### src/rtl/security_pkg.sv
// Shared definitions for the security panel.
// State codes, widths and a constant clog2 helper.
package security_pkg;

    localparam int STATE_W = 3;

    localparam logic [STATE_W-1:0] ST_DISARMED = 3'd0;
    localparam logic [STATE_W-1:0] ST_EXIT     = 3'd1;
    localparam logic [STATE_W-1:0] ST_ARMED    = 3'd2;
    localparam logic [STATE_W-1:0] ST_ENTRY    = 3'd3;
    localparam logic [STATE_W-1:0] ST_ALARM    = 3'd4;

    // Bits needed to hold values 0 .. v-1 (0 for v <= 1).
    function automatic int clog2(input int v);
        int r;
        r = 0;
        for (int i = 0; i < 31; i++) begin
            if ((1 << i) < v) begin
                r = i + 1;
            end
        end
        return r;
    endfunction

    function automatic int max2(input int a, input int b);
        return (a > b) ? a : b;
    endfunction

endpackage

### src/rtl/security_panel_zone_debounce.sv
// Per-zone debounce: trip asserts once the input
// has been high for DEBOUNCE consecutive samples.
module zone_debounce
    import security_pkg::*;
#(
    parameter int DEBOUNCE = 3
) (
    input  logic clk,
    input  logic rst_n,
    input  logic in,
    output logic trip
);

    localparam int CW = max2(clog2(DEBOUNCE + 1), 1);
    localparam logic [CW-1:0] CNT_MAX = CW'(DEBOUNCE);

    logic [CW-1:0] cnt_q;
    logic [CW-1:0] cnt_d;

    // Count consecutive high samples, saturating; any low sample clears.
    always_comb begin
        cnt_d = cnt_q;
        if (!in) begin
            cnt_d = '0;
        end else if (cnt_q != CNT_MAX) begin
            cnt_d = cnt_q + 1'b1;
        end
    end

    // Counter register with synchronous reset.
    always_ff @(posedge clk) begin
        if (!rst_n) begin
            cnt_q <= '0;
        end else begin
            cnt_q <= cnt_d;
        end
    end

    assign trip = (cnt_q == CNT_MAX);

endmodule

### src/rtl/security_panel.sv
// Alarm controller: arm/disarm FSM with exit and entry
// delays, zone trip latching and a time-bounded siren.
module security_panel
    import security_pkg::*;
#(
    parameter int N_ZONES    = 4,
    parameter int ENTRY_ZONE = 0,
    parameter int DEBOUNCE   = 3,
    parameter int EXIT_CYC   = 20,
    parameter int ENTRY_CYC  = 30,
    parameter int SIREN_CYC  = 100
) (
    input  logic               clk,
    input  logic               rst_n,
    input  logic [N_ZONES-1:0] zone_alarm,
    input  logic               arm,
    input  logic               disarm,
    output logic               armed,
    output logic               pending,
    output logic               siren,
    output logic [N_ZONES-1:0] zone_latched,
    output logic [STATE_W-1:0] state
);

    localparam int MAXC = max2(max2(EXIT_CYC, ENTRY_CYC), SIREN_CYC);
    localparam int TW   = max2(clog2(MAXC), 1);

    localparam logic [TW-1:0] EXIT_LD  = TW'(EXIT_CYC - 1);
    localparam logic [TW-1:0] ENTRY_LD = TW'(ENTRY_CYC - 1);
    localparam logic [TW-1:0] SIREN_LD = TW'(SIREN_CYC - 1);

    localparam logic [N_ZONES-1:0] ENTRY_MASK = N_ZONES'(1) << ENTRY_ZONE;

    logic [N_ZONES-1:0] trip;
    logic               inst_trip;
    logic               entry_trip;
    logic               tick;

    logic [STATE_W-1:0] state_q, state_d;
    logic [TW-1:0]      timer_q, timer_d;
    logic               siren_q, siren_d;
    logic               armed_q, armed_d;
    logic               pending_q, pending_d;
    logic [N_ZONES-1:0] latched_q, latched_d;

    for (genvar g = 0; g < N_ZONES; g++) begin : g_zone
        zone_debounce #(
            .DEBOUNCE(DEBOUNCE)
        ) u_deb (
            .clk  (clk),
            .rst_n(rst_n),
            .in   (zone_alarm[g]),
            .trip (trip[g])
        );
    end

    assign inst_trip  = |(trip & ~ENTRY_MASK);
    assign entry_trip = |(trip & ENTRY_MASK);
    assign tick       = (timer_q == '0);

    // Next-state, shared timer, siren and latch update.
    always_comb begin
        state_d   = state_q;
        timer_d   = timer_q;
        siren_d   = siren_q;
        latched_d = latched_q;

        if (state_q inside {ST_ARMED, ST_ENTRY, ST_ALARM}) begin
            latched_d = latched_q | trip;
        end

        if (disarm) begin
            state_d = ST_DISARMED;
            timer_d = '0;
            siren_d = 1'b0;
        end else begin
            unique case (state_q)
                ST_DISARMED: begin
                    if (arm) begin
                        state_d   = ST_EXIT;
                        timer_d   = EXIT_LD;
                        latched_d = '0;
                    end
                end
                ST_EXIT: begin
                    if (tick) begin
                        state_d = ST_ARMED;
                    end else begin
                        timer_d = timer_q - 1'b1;
                    end
                end
                ST_ARMED: begin
                    if (inst_trip) begin
                        state_d = ST_ALARM;
                        timer_d = SIREN_LD;
                        siren_d = 1'b1;
                    end else if (entry_trip) begin
                        state_d = ST_ENTRY;
                        timer_d = ENTRY_LD;
                    end
                end
                ST_ENTRY: begin
                    if (inst_trip || tick) begin
                        state_d = ST_ALARM;
                        timer_d = SIREN_LD;
                        siren_d = 1'b1;
                    end else begin
                        timer_d = timer_q - 1'b1;
                    end
                end
                ST_ALARM: begin
                    if (siren_q) begin
                        if (tick) begin
                            siren_d = 1'b0;
                        end else begin
                            timer_d = timer_q - 1'b1;
                        end
                    end
                end
                default: begin
                    state_d = ST_DISARMED;
                    timer_d = '0;
                    siren_d = 1'b0;
                end
            endcase
        end

        armed_d   = (state_d != ST_DISARMED) &&
                    (state_d inside {ST_EXIT, ST_ARMED, ST_ENTRY, ST_ALARM});
        pending_d = (state_d == ST_EXIT) || (state_d == ST_ENTRY);
    end

    // State, timer and registered outputs with synchronous reset.
    always_ff @(posedge clk) begin
        if (!rst_n) begin
            state_q   <= ST_DISARMED;
            timer_q   <= '0;
            siren_q   <= 1'b0;
            armed_q   <= 1'b0;
            pending_q <= 1'b0;
            latched_q <= '0;
        end else begin
            state_q   <= state_d;
            timer_q   <= timer_d;
            siren_q   <= siren_d;
            armed_q   <= armed_d;
            pending_q <= pending_d;
            latched_q <= latched_d;
        end
    end

    assign state        = state_q;
    assign armed        = armed_q;
    assign pending      = pending_q;
    assign siren        = siren_q;
    assign zone_latched = latched_q;

endmodule

### config.mk
export PLATFORM = asap7
export DESIGN_NAME = security_panel
export DESIGN_NICKNAME = d
export VERILOG_FILES = /design/src/rtl/security_pkg.sv /design/src/rtl/security_panel_zone_debounce.sv /design/src/rtl/security_panel.sv
export SDC_FILE = /design/constraint.sdc
export NUM_CORES = 1
export LEC_CHECK = 0
export ABC_AREA = 1
export BUFFER_PORTS_ARGS = -buffer_cell BUFx2_ASAP7_75t_R
export CAP_MARGIN = 20
export CORE_MARGIN = 1
export CORE_UTILIZATION = 50
export CORNER = TC
export CTS_BUF_LIST = BUFx4_ASAP7_75t_R BUFx8_ASAP7_75t_R
export DETAILED_ROUTE_END_ITERATION = 10
export PLACE_DENSITY = 0.71
export SYNTH_ARGS = -nofsm -noshare
export SYNTH_HDL_FRONTEND = slang
export SYNTH_HIERARCHICAL = 1
export SYNTH_MINIMUM_KEEP_SIZE = 0
export SYNTH_SLANG_ARGS = --single-unit
### constraint.sdc
# times in ps, capacitances in fF
create_clock -name clk -period 488 [get_ports clk]
set_input_delay 0 -clock clk [delete_from_list [all_inputs] [get_ports clk]]
set_output_delay 0 -clock clk [all_outputs]
set_load 3 [all_outputs]
==> results.sh, run 1 <==
export IMPL_cts_sinks=24
export IMPL_critPathKind="reg -> reg"
export IMPL_regArea_um2=7.00
export IMPL_htree_levels=1
export IMPL_synth_comb_area_leader="simple AND/OR/NAND/NOR gates"
export IMPL_drc=0
export IMPL_setup_ws_ps=195
export IMPL_p_total_mw=0.125
export IMPL_placed_cell_area_um2=25.2
export IMPL_synthAdderAreaFrac_pct=0
export IMPL_die_area_um2=77.1
export IMPL_finalSetupTns_ps=0
export IMPL_num_rows=24
export IMPL_synth_common_cells="NOR2x1, INVx1, DFFHQNx1"
export IMPL_timing_hold_ws_ps=1.05
export IMPL_num_vias=1532
export IMPL_clkTransAtPathRegs_ps=28
export IMPL_track_usage_pct=6.56
export IMPL_root_buffer="BUFx4"
export IMPL_coreArea_um2=43.7
export IMPL_yosys_area_top_type_share_pct=30.4
export IMPL_antenna_cells=0
export IMPL_place_congestion=0.499
export IMPL_area_delta_synth_final_pct=16.3
export IMPL_antenna_left=0
export IMPL_ys_flop_type="DFFHQNx1"
export IMPL_drtIter0Drc=19
export IMPL_hold_viol_final=0
export IMPL_portBuffers=17
export IMPL_worst_slew_pin_slew_ps=113
export IMPL_required_ps=529
export IMPL_ctsLongestPathBuffers=2
export IMPL_fin_crit_ps=293
export IMPL_cp_max_fo=8
export IMPL_status="completed"
export IMPL_synth_avg_cell_area_um2=0.120
export IMPL_cts_buffers=3
export IMPL_design_area_um2=26.7
export IMPL_p_leak_nw=22.7
export IMPL_power_density_nw_per_um2=4690
export IMPL_multi_input_area_um2=14.0
export IMPL_yosysMostFrequentCell="NOR2x1"
export IMPL_grt_max_degree=15
export IMPL_ys_warn_count=36
export IMPL_drive_gt1_share_pct=29.5
export IMPL_synthSimpleGateAreaFrac_pct=39.3
export IMPL_initial_utilization_pct=52.6
export IMPL_io_pins=18
export IMPL_synth_cell_types=22
export IMPL_synth_area_leaders="DFFHQNx1, NOR2x1, OAI21x1, NAND2x1, INVx1"
export IMPL_clk_latency_ps=55
export IMPL_final_net_count=233
export IMPL_drv_cap=0
export IMPL_ys_seq_area_share_pct=30.4
export IMPL_max_freq_mhz=3420
export IMPL_netlist_area_um2=23.0
export IMPL_wl_per_cell_um=1.39
export IMPL_synth_top_cell_by_area="DFFHQNx1"
export IMPL_hold_class="in -> reg"
export IMPL_synth_xor_area_share_pct=2.09
export IMPL_synthArstFlopShare_pct=0
export IMPL_startpoint_type="flip-flop"
export IMPL_dr_pass1_iters=3
export IMPL_worstPathArrival_ps=333
export IMPL_cts_tree="built"
export IMPL_rsz0062_at_grt="no"
export IMPL_post_cts_setup_buffers=0
export IMPL_final_core_utilization_pct=61.1
export IMPL_pre_cts_ws_ps=200
export IMPL_die_h_um=8.78
export IMPL_drt_total_wl_um=379
export IMPL_ys_ff_latch=24
export IMPL_slew_violations=0
export IMPL_final_setup_skew_ps=3.59
export IMPL_via_per_inst=5.63
export IMPL_die_w_um=8.78
export IMPL_grt_pass1_vias=1523
export IMPL_vdd_ir_drop_worst_mv=1.38
export IMPL_relSlewSlack_pct=64.7
export IMPL_period_share_pct=60.0
export IMPL_end_kind="flip-flop"
export IMPL_syn_nets=199
export IMPL_setup_viol=0
export IMPL_placed_cells=252
export IMPL_syn_inst=191
export IMPL_grt_pass1_wl_um=656
export IMPL_grt_overflow_total=0
export IMPL_hpwl_um=309
export IMPL_fin_cells=272
export IMPL_n_fill_cell=225
export IMPL_synth_compound_area_share_pct=19.4
worst max-delay path, stage by stage (launching register included):
cell and delay (ps):
DFFHQNx1 99, NAND2x1 44, NOR2x1 26, NAND2x1 32, OAI21x1 19, NOR2x2 27, OAI21x1 18, AOI21x1 13
timing repair:
action / in CTS / in global routing
gates resized for setup: 0 / 0
endpoints found under the setup margin: 0 / 0
hold endpoints to repair: 12 / 0
hold buffers: 16 / 0
where the power goes:
part / leakage [nW] / switching [mW] / internal (mW) / total, mW
registers: 5.33 / 0.00274 / 0.0603 / 0.0631
clock network: 0.435 / 0.0191 / 0.0121 / 0.0312
logic: 17.0 / 0.0186 / 0.0126 / 0.0312
total: 22.7 / 0.0404 / 0.0850 / 0.125
cells in the final DEF (no fill, tap or decap), types with 3 or more instances in the layout:
cell      Yosys  final
OA21x2        4      4
NOR2x2        4      4
NOR2x1       36     36
DFFHQNx1     24     24
BUFx4         0      3
NOR3x1        3      3
BUFx2         2     33
NAND3x1       7      7
INVx1        30     30
AOI21x1      11     11
AND2x2       11     11
AO21x1        9      9
OAI21x1      17     17
NAND2x1      20     20
area by class of cell:
| type | count | share of cell area (%) |
|---|---|---|
| sequential | 24 | 26.2 |
| tap | 48 | 5.23 |
| clock buffer | 3 | 1.15 |
| clock inverter | 1 | 0.273 |
| inverter | 33 | 5.94 |
| multi-input combinational | 130 | 52.2 |
| timing repair buffer | 33 | 9.00 |
metal layers:
metal	routed length, um	GRT usage (%)	vias to the layer above
M3	195	14.3	56
M5	12	2.24	0
M1	-	-	654
M4	28	2.04	12
M7	0	0	-
M2	143	13.1	810
M6	0	0	0
worst paths after layout:
kind                            cells past startpoint  slack (ps)                                  start                                    end
worst min register to register                      2          67  g_zone[3].u_deb/cnt_q[0]$_SDFFE_PN0P_  g_zone[3].u_deb/cnt_q[0]$_SDFFE_PN0P_
worst min-delay path                                5           1                                    arm                     pending$_SDFF_PN0_
worst max-delay path                                7         195                    state[2]$_SDFF_PN0_                timer_q[0]$_SDFFE_PP0P_
worst max register to register                      7         195                    state[2]$_SDFF_PN0_                timer_q[0]$_SDFFE_PP0P_
cells by family after synthesis:
group / Yosys count
simple gates: 86
compound gates: 41
xor+xnor: 3
buf+inv: 37
flops: 24
state kept, by name, summed over array words and instances, names as in the netlist:
name and flops:
armed 1, g_zone.u_deb/cnt_q 8, pending 1, siren 1, state 2, timer_q 7, zone_latched 4
No activity file was read; power rests on OpenSTA's default activity.
==> run 2: changes to the inputs <==
--- a/config.mk
+++ b/config.mk
@@ -5,7 +5,7 @@
 export SDC_FILE = /design/constraint.sdc
 export NUM_CORES = 1
 export LEC_CHECK = 0
-export ABC_AREA = 1
+export ABC_AREA = 0
 export BUFFER_PORTS_ARGS = -buffer_cell BUFx2_ASAP7_75t_R
 export CAP_MARGIN = 20
 export CORE_MARGIN = 1
@@ -13,7 +13,7 @@
 export CORNER = TC
 export CTS_BUF_LIST = BUFx4_ASAP7_75t_R BUFx8_ASAP7_75t_R
 export DETAILED_ROUTE_END_ITERATION = 10
-export PLACE_DENSITY = 0.71
+export PLACE_DENSITY = 0.74
 export SYNTH_ARGS = -nofsm -noshare
 export SYNTH_HDL_FRONTEND = slang
 export SYNTH_HIERARCHICAL = 1
==> constraint.sdc (replaced) <==
# times in ps, capacitances in fF
create_clock -name clk -period 250 [get_ports clk]
set_input_delay 0 -clock clk [delete_from_list [all_inputs] [get_ports clk]]
set_output_delay 0 -clock clk [all_outputs]
set_load 3 [all_outputs]
==> results.sh, run 2 <==
export IMPL_initial_utilization_pct=51.2
export IMPL_required_ps=295
export IMPL_top_layer="M5"
export IMPL_hpwl_um=318
export IMPL_drc=0
export IMPL_drtIter0Drc=29
export IMPL_drive_gt1_share_pct=54.3
export IMPL_antenna_cells=0
export IMPL_p_leak_nw=27.6
export IMPL_root_buffer="BUFx4"
export IMPL_cp_max_fo=5
export IMPL_hold_class="in -> reg"
export IMPL_portBuffers=17
export IMPL_grt_pass1_vias=1648
export IMPL_syn_inst=154
export IMPL_end_kind="flip-flop"
export IMPL_clock_power_share_pct=24.9
export IMPL_final_setup_skew_ps=2.98
export IMPL_worstHoldPathCells=3
export IMPL_critPathKind="reg -> reg"
export IMPL_ff2ff_path_depth=6
export IMPL_coreArea_um2=38.9
export IMPL_wl_per_cell_um=1.59
export IMPL_num_rows=23
export IMPL_ctsLongestPathBuffers=2
export IMPL_regMostFlops="g_zone.u_deb/cnt_q"
export IMPL_relSlewSlack_pct=69.9
export IMPL_die_h_um=8.31
export IMPL_die_w_um=8.31
export IMPL_clkTransAtPathRegs_ps=27
export IMPL_synthArstFlopShare_pct=0
export IMPL_seqPwrFrac_pct=48.6
export IMPL_cts_tree="built"
export IMPL_vdd_ir_drop_worst_mv=3.87
export IMPL_largest_reg_flops=8
export IMPL_finalSetupTns_ps=-4.82
export IMPL_p_int_mw=0.176
export IMPL_synth_common_cells="DFFHQNx1, INVx1, OA211x2"
export IMPL_htree_levels=1
export IMPL_startpoint_type="flip-flop"
export IMPL_final_common_cell="BUFx3"
export IMPL_final_net_count=232
export IMPL_track_usage_pct=8.12
export IMPL_netlist_area_um2=19.9
export IMPL_violations="negative setup slack"
export IMPL_status="finished with violations"
export IMPL_grt_overflow_total=0
export IMPL_cts_sinks=24
export IMPL_die_area_um2=69.1
export IMPL_n_fill_cell=185
export IMPL_switching_share_pct=28.7
export IMPL_area_delta_synth_final_pct=35.3
export IMPL_mostFrequentLayoutCells="BUFx3, BUFx2, DFFHQNx1, INVx1, OA211x2"
export IMPL_synth_cell_types=34
export IMPL_synth_avg_cell_area_um2=0.129
export IMPL_num_vias=1689
export IMPL_regArea_um2=7.00
export IMPL_power_density_nw_per_um2=9180
export IMPL_dr_pass1_iters=4
export IMPL_r2r_slack_ps=-3
export IMPL_clk_latency_ps=55
export IMPL_slew_violations=0
export IMPL_io_pins=18
export IMPL_rsz0062_at_grt="yes"
export IMPL_synth_area_leaders="DFFHQNx1, OA211x2, AO21x1, NOR2x1, AND2x2"
export IMPL_grt_max_degree=15
export IMPL_wl_m4_um=47
export IMPL_worst_slew_pin_slew_ps=96.2
export IMPL_hold_viol_final=0
export IMPL_ys_seq_area_share_pct=35.1
export IMPL_drt_total_wl_um=429
export IMPL_setup_ws_ps=-3.11
export IMPL_fin_crit_ps=253
export IMPL_place_congestion=0.512
export IMPL_syn_nets=162
export IMPL_ys_ff_latch=24
export IMPL_via_per_inst=6.28
export IMPL_cts_buffers=3
export IMPL_period_share_pct=101
export IMPL_grt_pass1_wl_um=706
export IMPL_drv_cap=0
export IMPL_timing_hold_ws_ps=8.10
export IMPL_setup_viol=3
export IMPL_yosysMostFrequentCell="DFFHQNx1"
export IMPL_ys_warn_count=36
export IMPL_synth_top_cell_by_area="DFFHQNx1"
export IMPL_wl_m3_um=217
export IMPL_wl_m2_um=151
export IMPL_worstPathArrival_ps=298
export IMPL_ys_flop_type="DFFHQNx1"
export IMPL_antenna_left=0
export IMPL_max_freq_mhz=3950
export IMPL_combPwrFrac_pct=26.6
export IMPL_yosys_area_top_type_share_pct=35.1
export IMPL_switchingPower_mw=0.0710
export IMPL_multi_input_area_um2=11.1
==> run 2: layer usage <==
layer,track usage (%),vias to the layer above
M3,17.3,106
M5,2.63,0
M7,0,-
M4,2.93,19
M1,-,675
M2,16.6,889
M6,0,0
==> run 2: final cells by class <==
type                            instances  area share [%]
Clock inverter                          1           0.270
Inverter                               22            3.95
Tap cell                               46            4.98
Multi-Input combinational cell        100            41.3
Timing Repair Buffer                   73            22.4
Sequential cell                        24            26.0
Clock buffer                            3            1.14
==> run 2: worst paths after layout <==
kind / from / to
min reg2reg: timer_q[6]$_SDFFE_PP0P_ / timer_q[6]$_SDFFE_PP0P_
max: pending$_SDFF_PN0_ / timer_q[2]$_SDFFE_PP0P_
min: rst_n / g_zone[3].u_deb/cnt_q[1]$_SDFFE_PN0P_
max reg2reg: pending$_SDFF_PN0_ / timer_q[2]$_SDFFE_PP0P_
==> run 2: worst max-delay path, cell delays in order, from the launching register on <==
cell      delay, ps
DFFHQNx1         74
XOR2x2           46
AND4x2           37
OR3x1            22
BUFx6f           21
AO32x1           25
AO21x1           17
==> run 2: what timing repair did <==
action,in CTS,in global routing
setup endpoints to repair,5,12
hold buffers,14,0
setup buffers,4,5
hold endpoints to repair,14,0
pin swaps,8,6
cloned,1,0
resized for setup,2,2
==> run 2: cell families (layout without fill, tap and decap cells) <==
| logic type | Yosys count | after routing | share of synthesized area [%] |
|---|---|---|---|
| simple gates | 56 | 56 | 28.5 |
| compound gates | 41 | 41 | 24.2 |
| buf+inv | 30 | 99 | 9.73 |
| flops | 24 | 24 | 35.1 |
| xor+xnor | 3 | 3 | 2.41 |
==> run 2: power groups by stage <==
stage,Sequential (mW),Combinational (mW),Clock (mW)
floorplan,0.126,0.0412,0
global placement,0.125,0.0555,0
detailed placement,0.125,0.0565,0
CTS,0.120,0.0626,0.0616
global route,0.120,0.0683,0.0639
finish,0.120,0.0658,0.0615
==> run 2: metrics by stage <==
step / instances / util (%) / worst slack (ps) / total power [mW] / cell area, um^2
floorplan: 154 / - / -2.89 / 0.167 / 19.9
global placement: 241 / 63.0 / -4.43 / 0.180 / 24.5
detailed placement: 241 / 63.0 / -6.61 / 0.182 / 24.5
CTS: 264 / 67.8 / -1.75 / 0.244 / 26.4
global route: 269 / 69.3 / -7.57 / 0.253 / 27.0
finish: 269 / 69.3 / -3.11 / 0.248 / 27.0
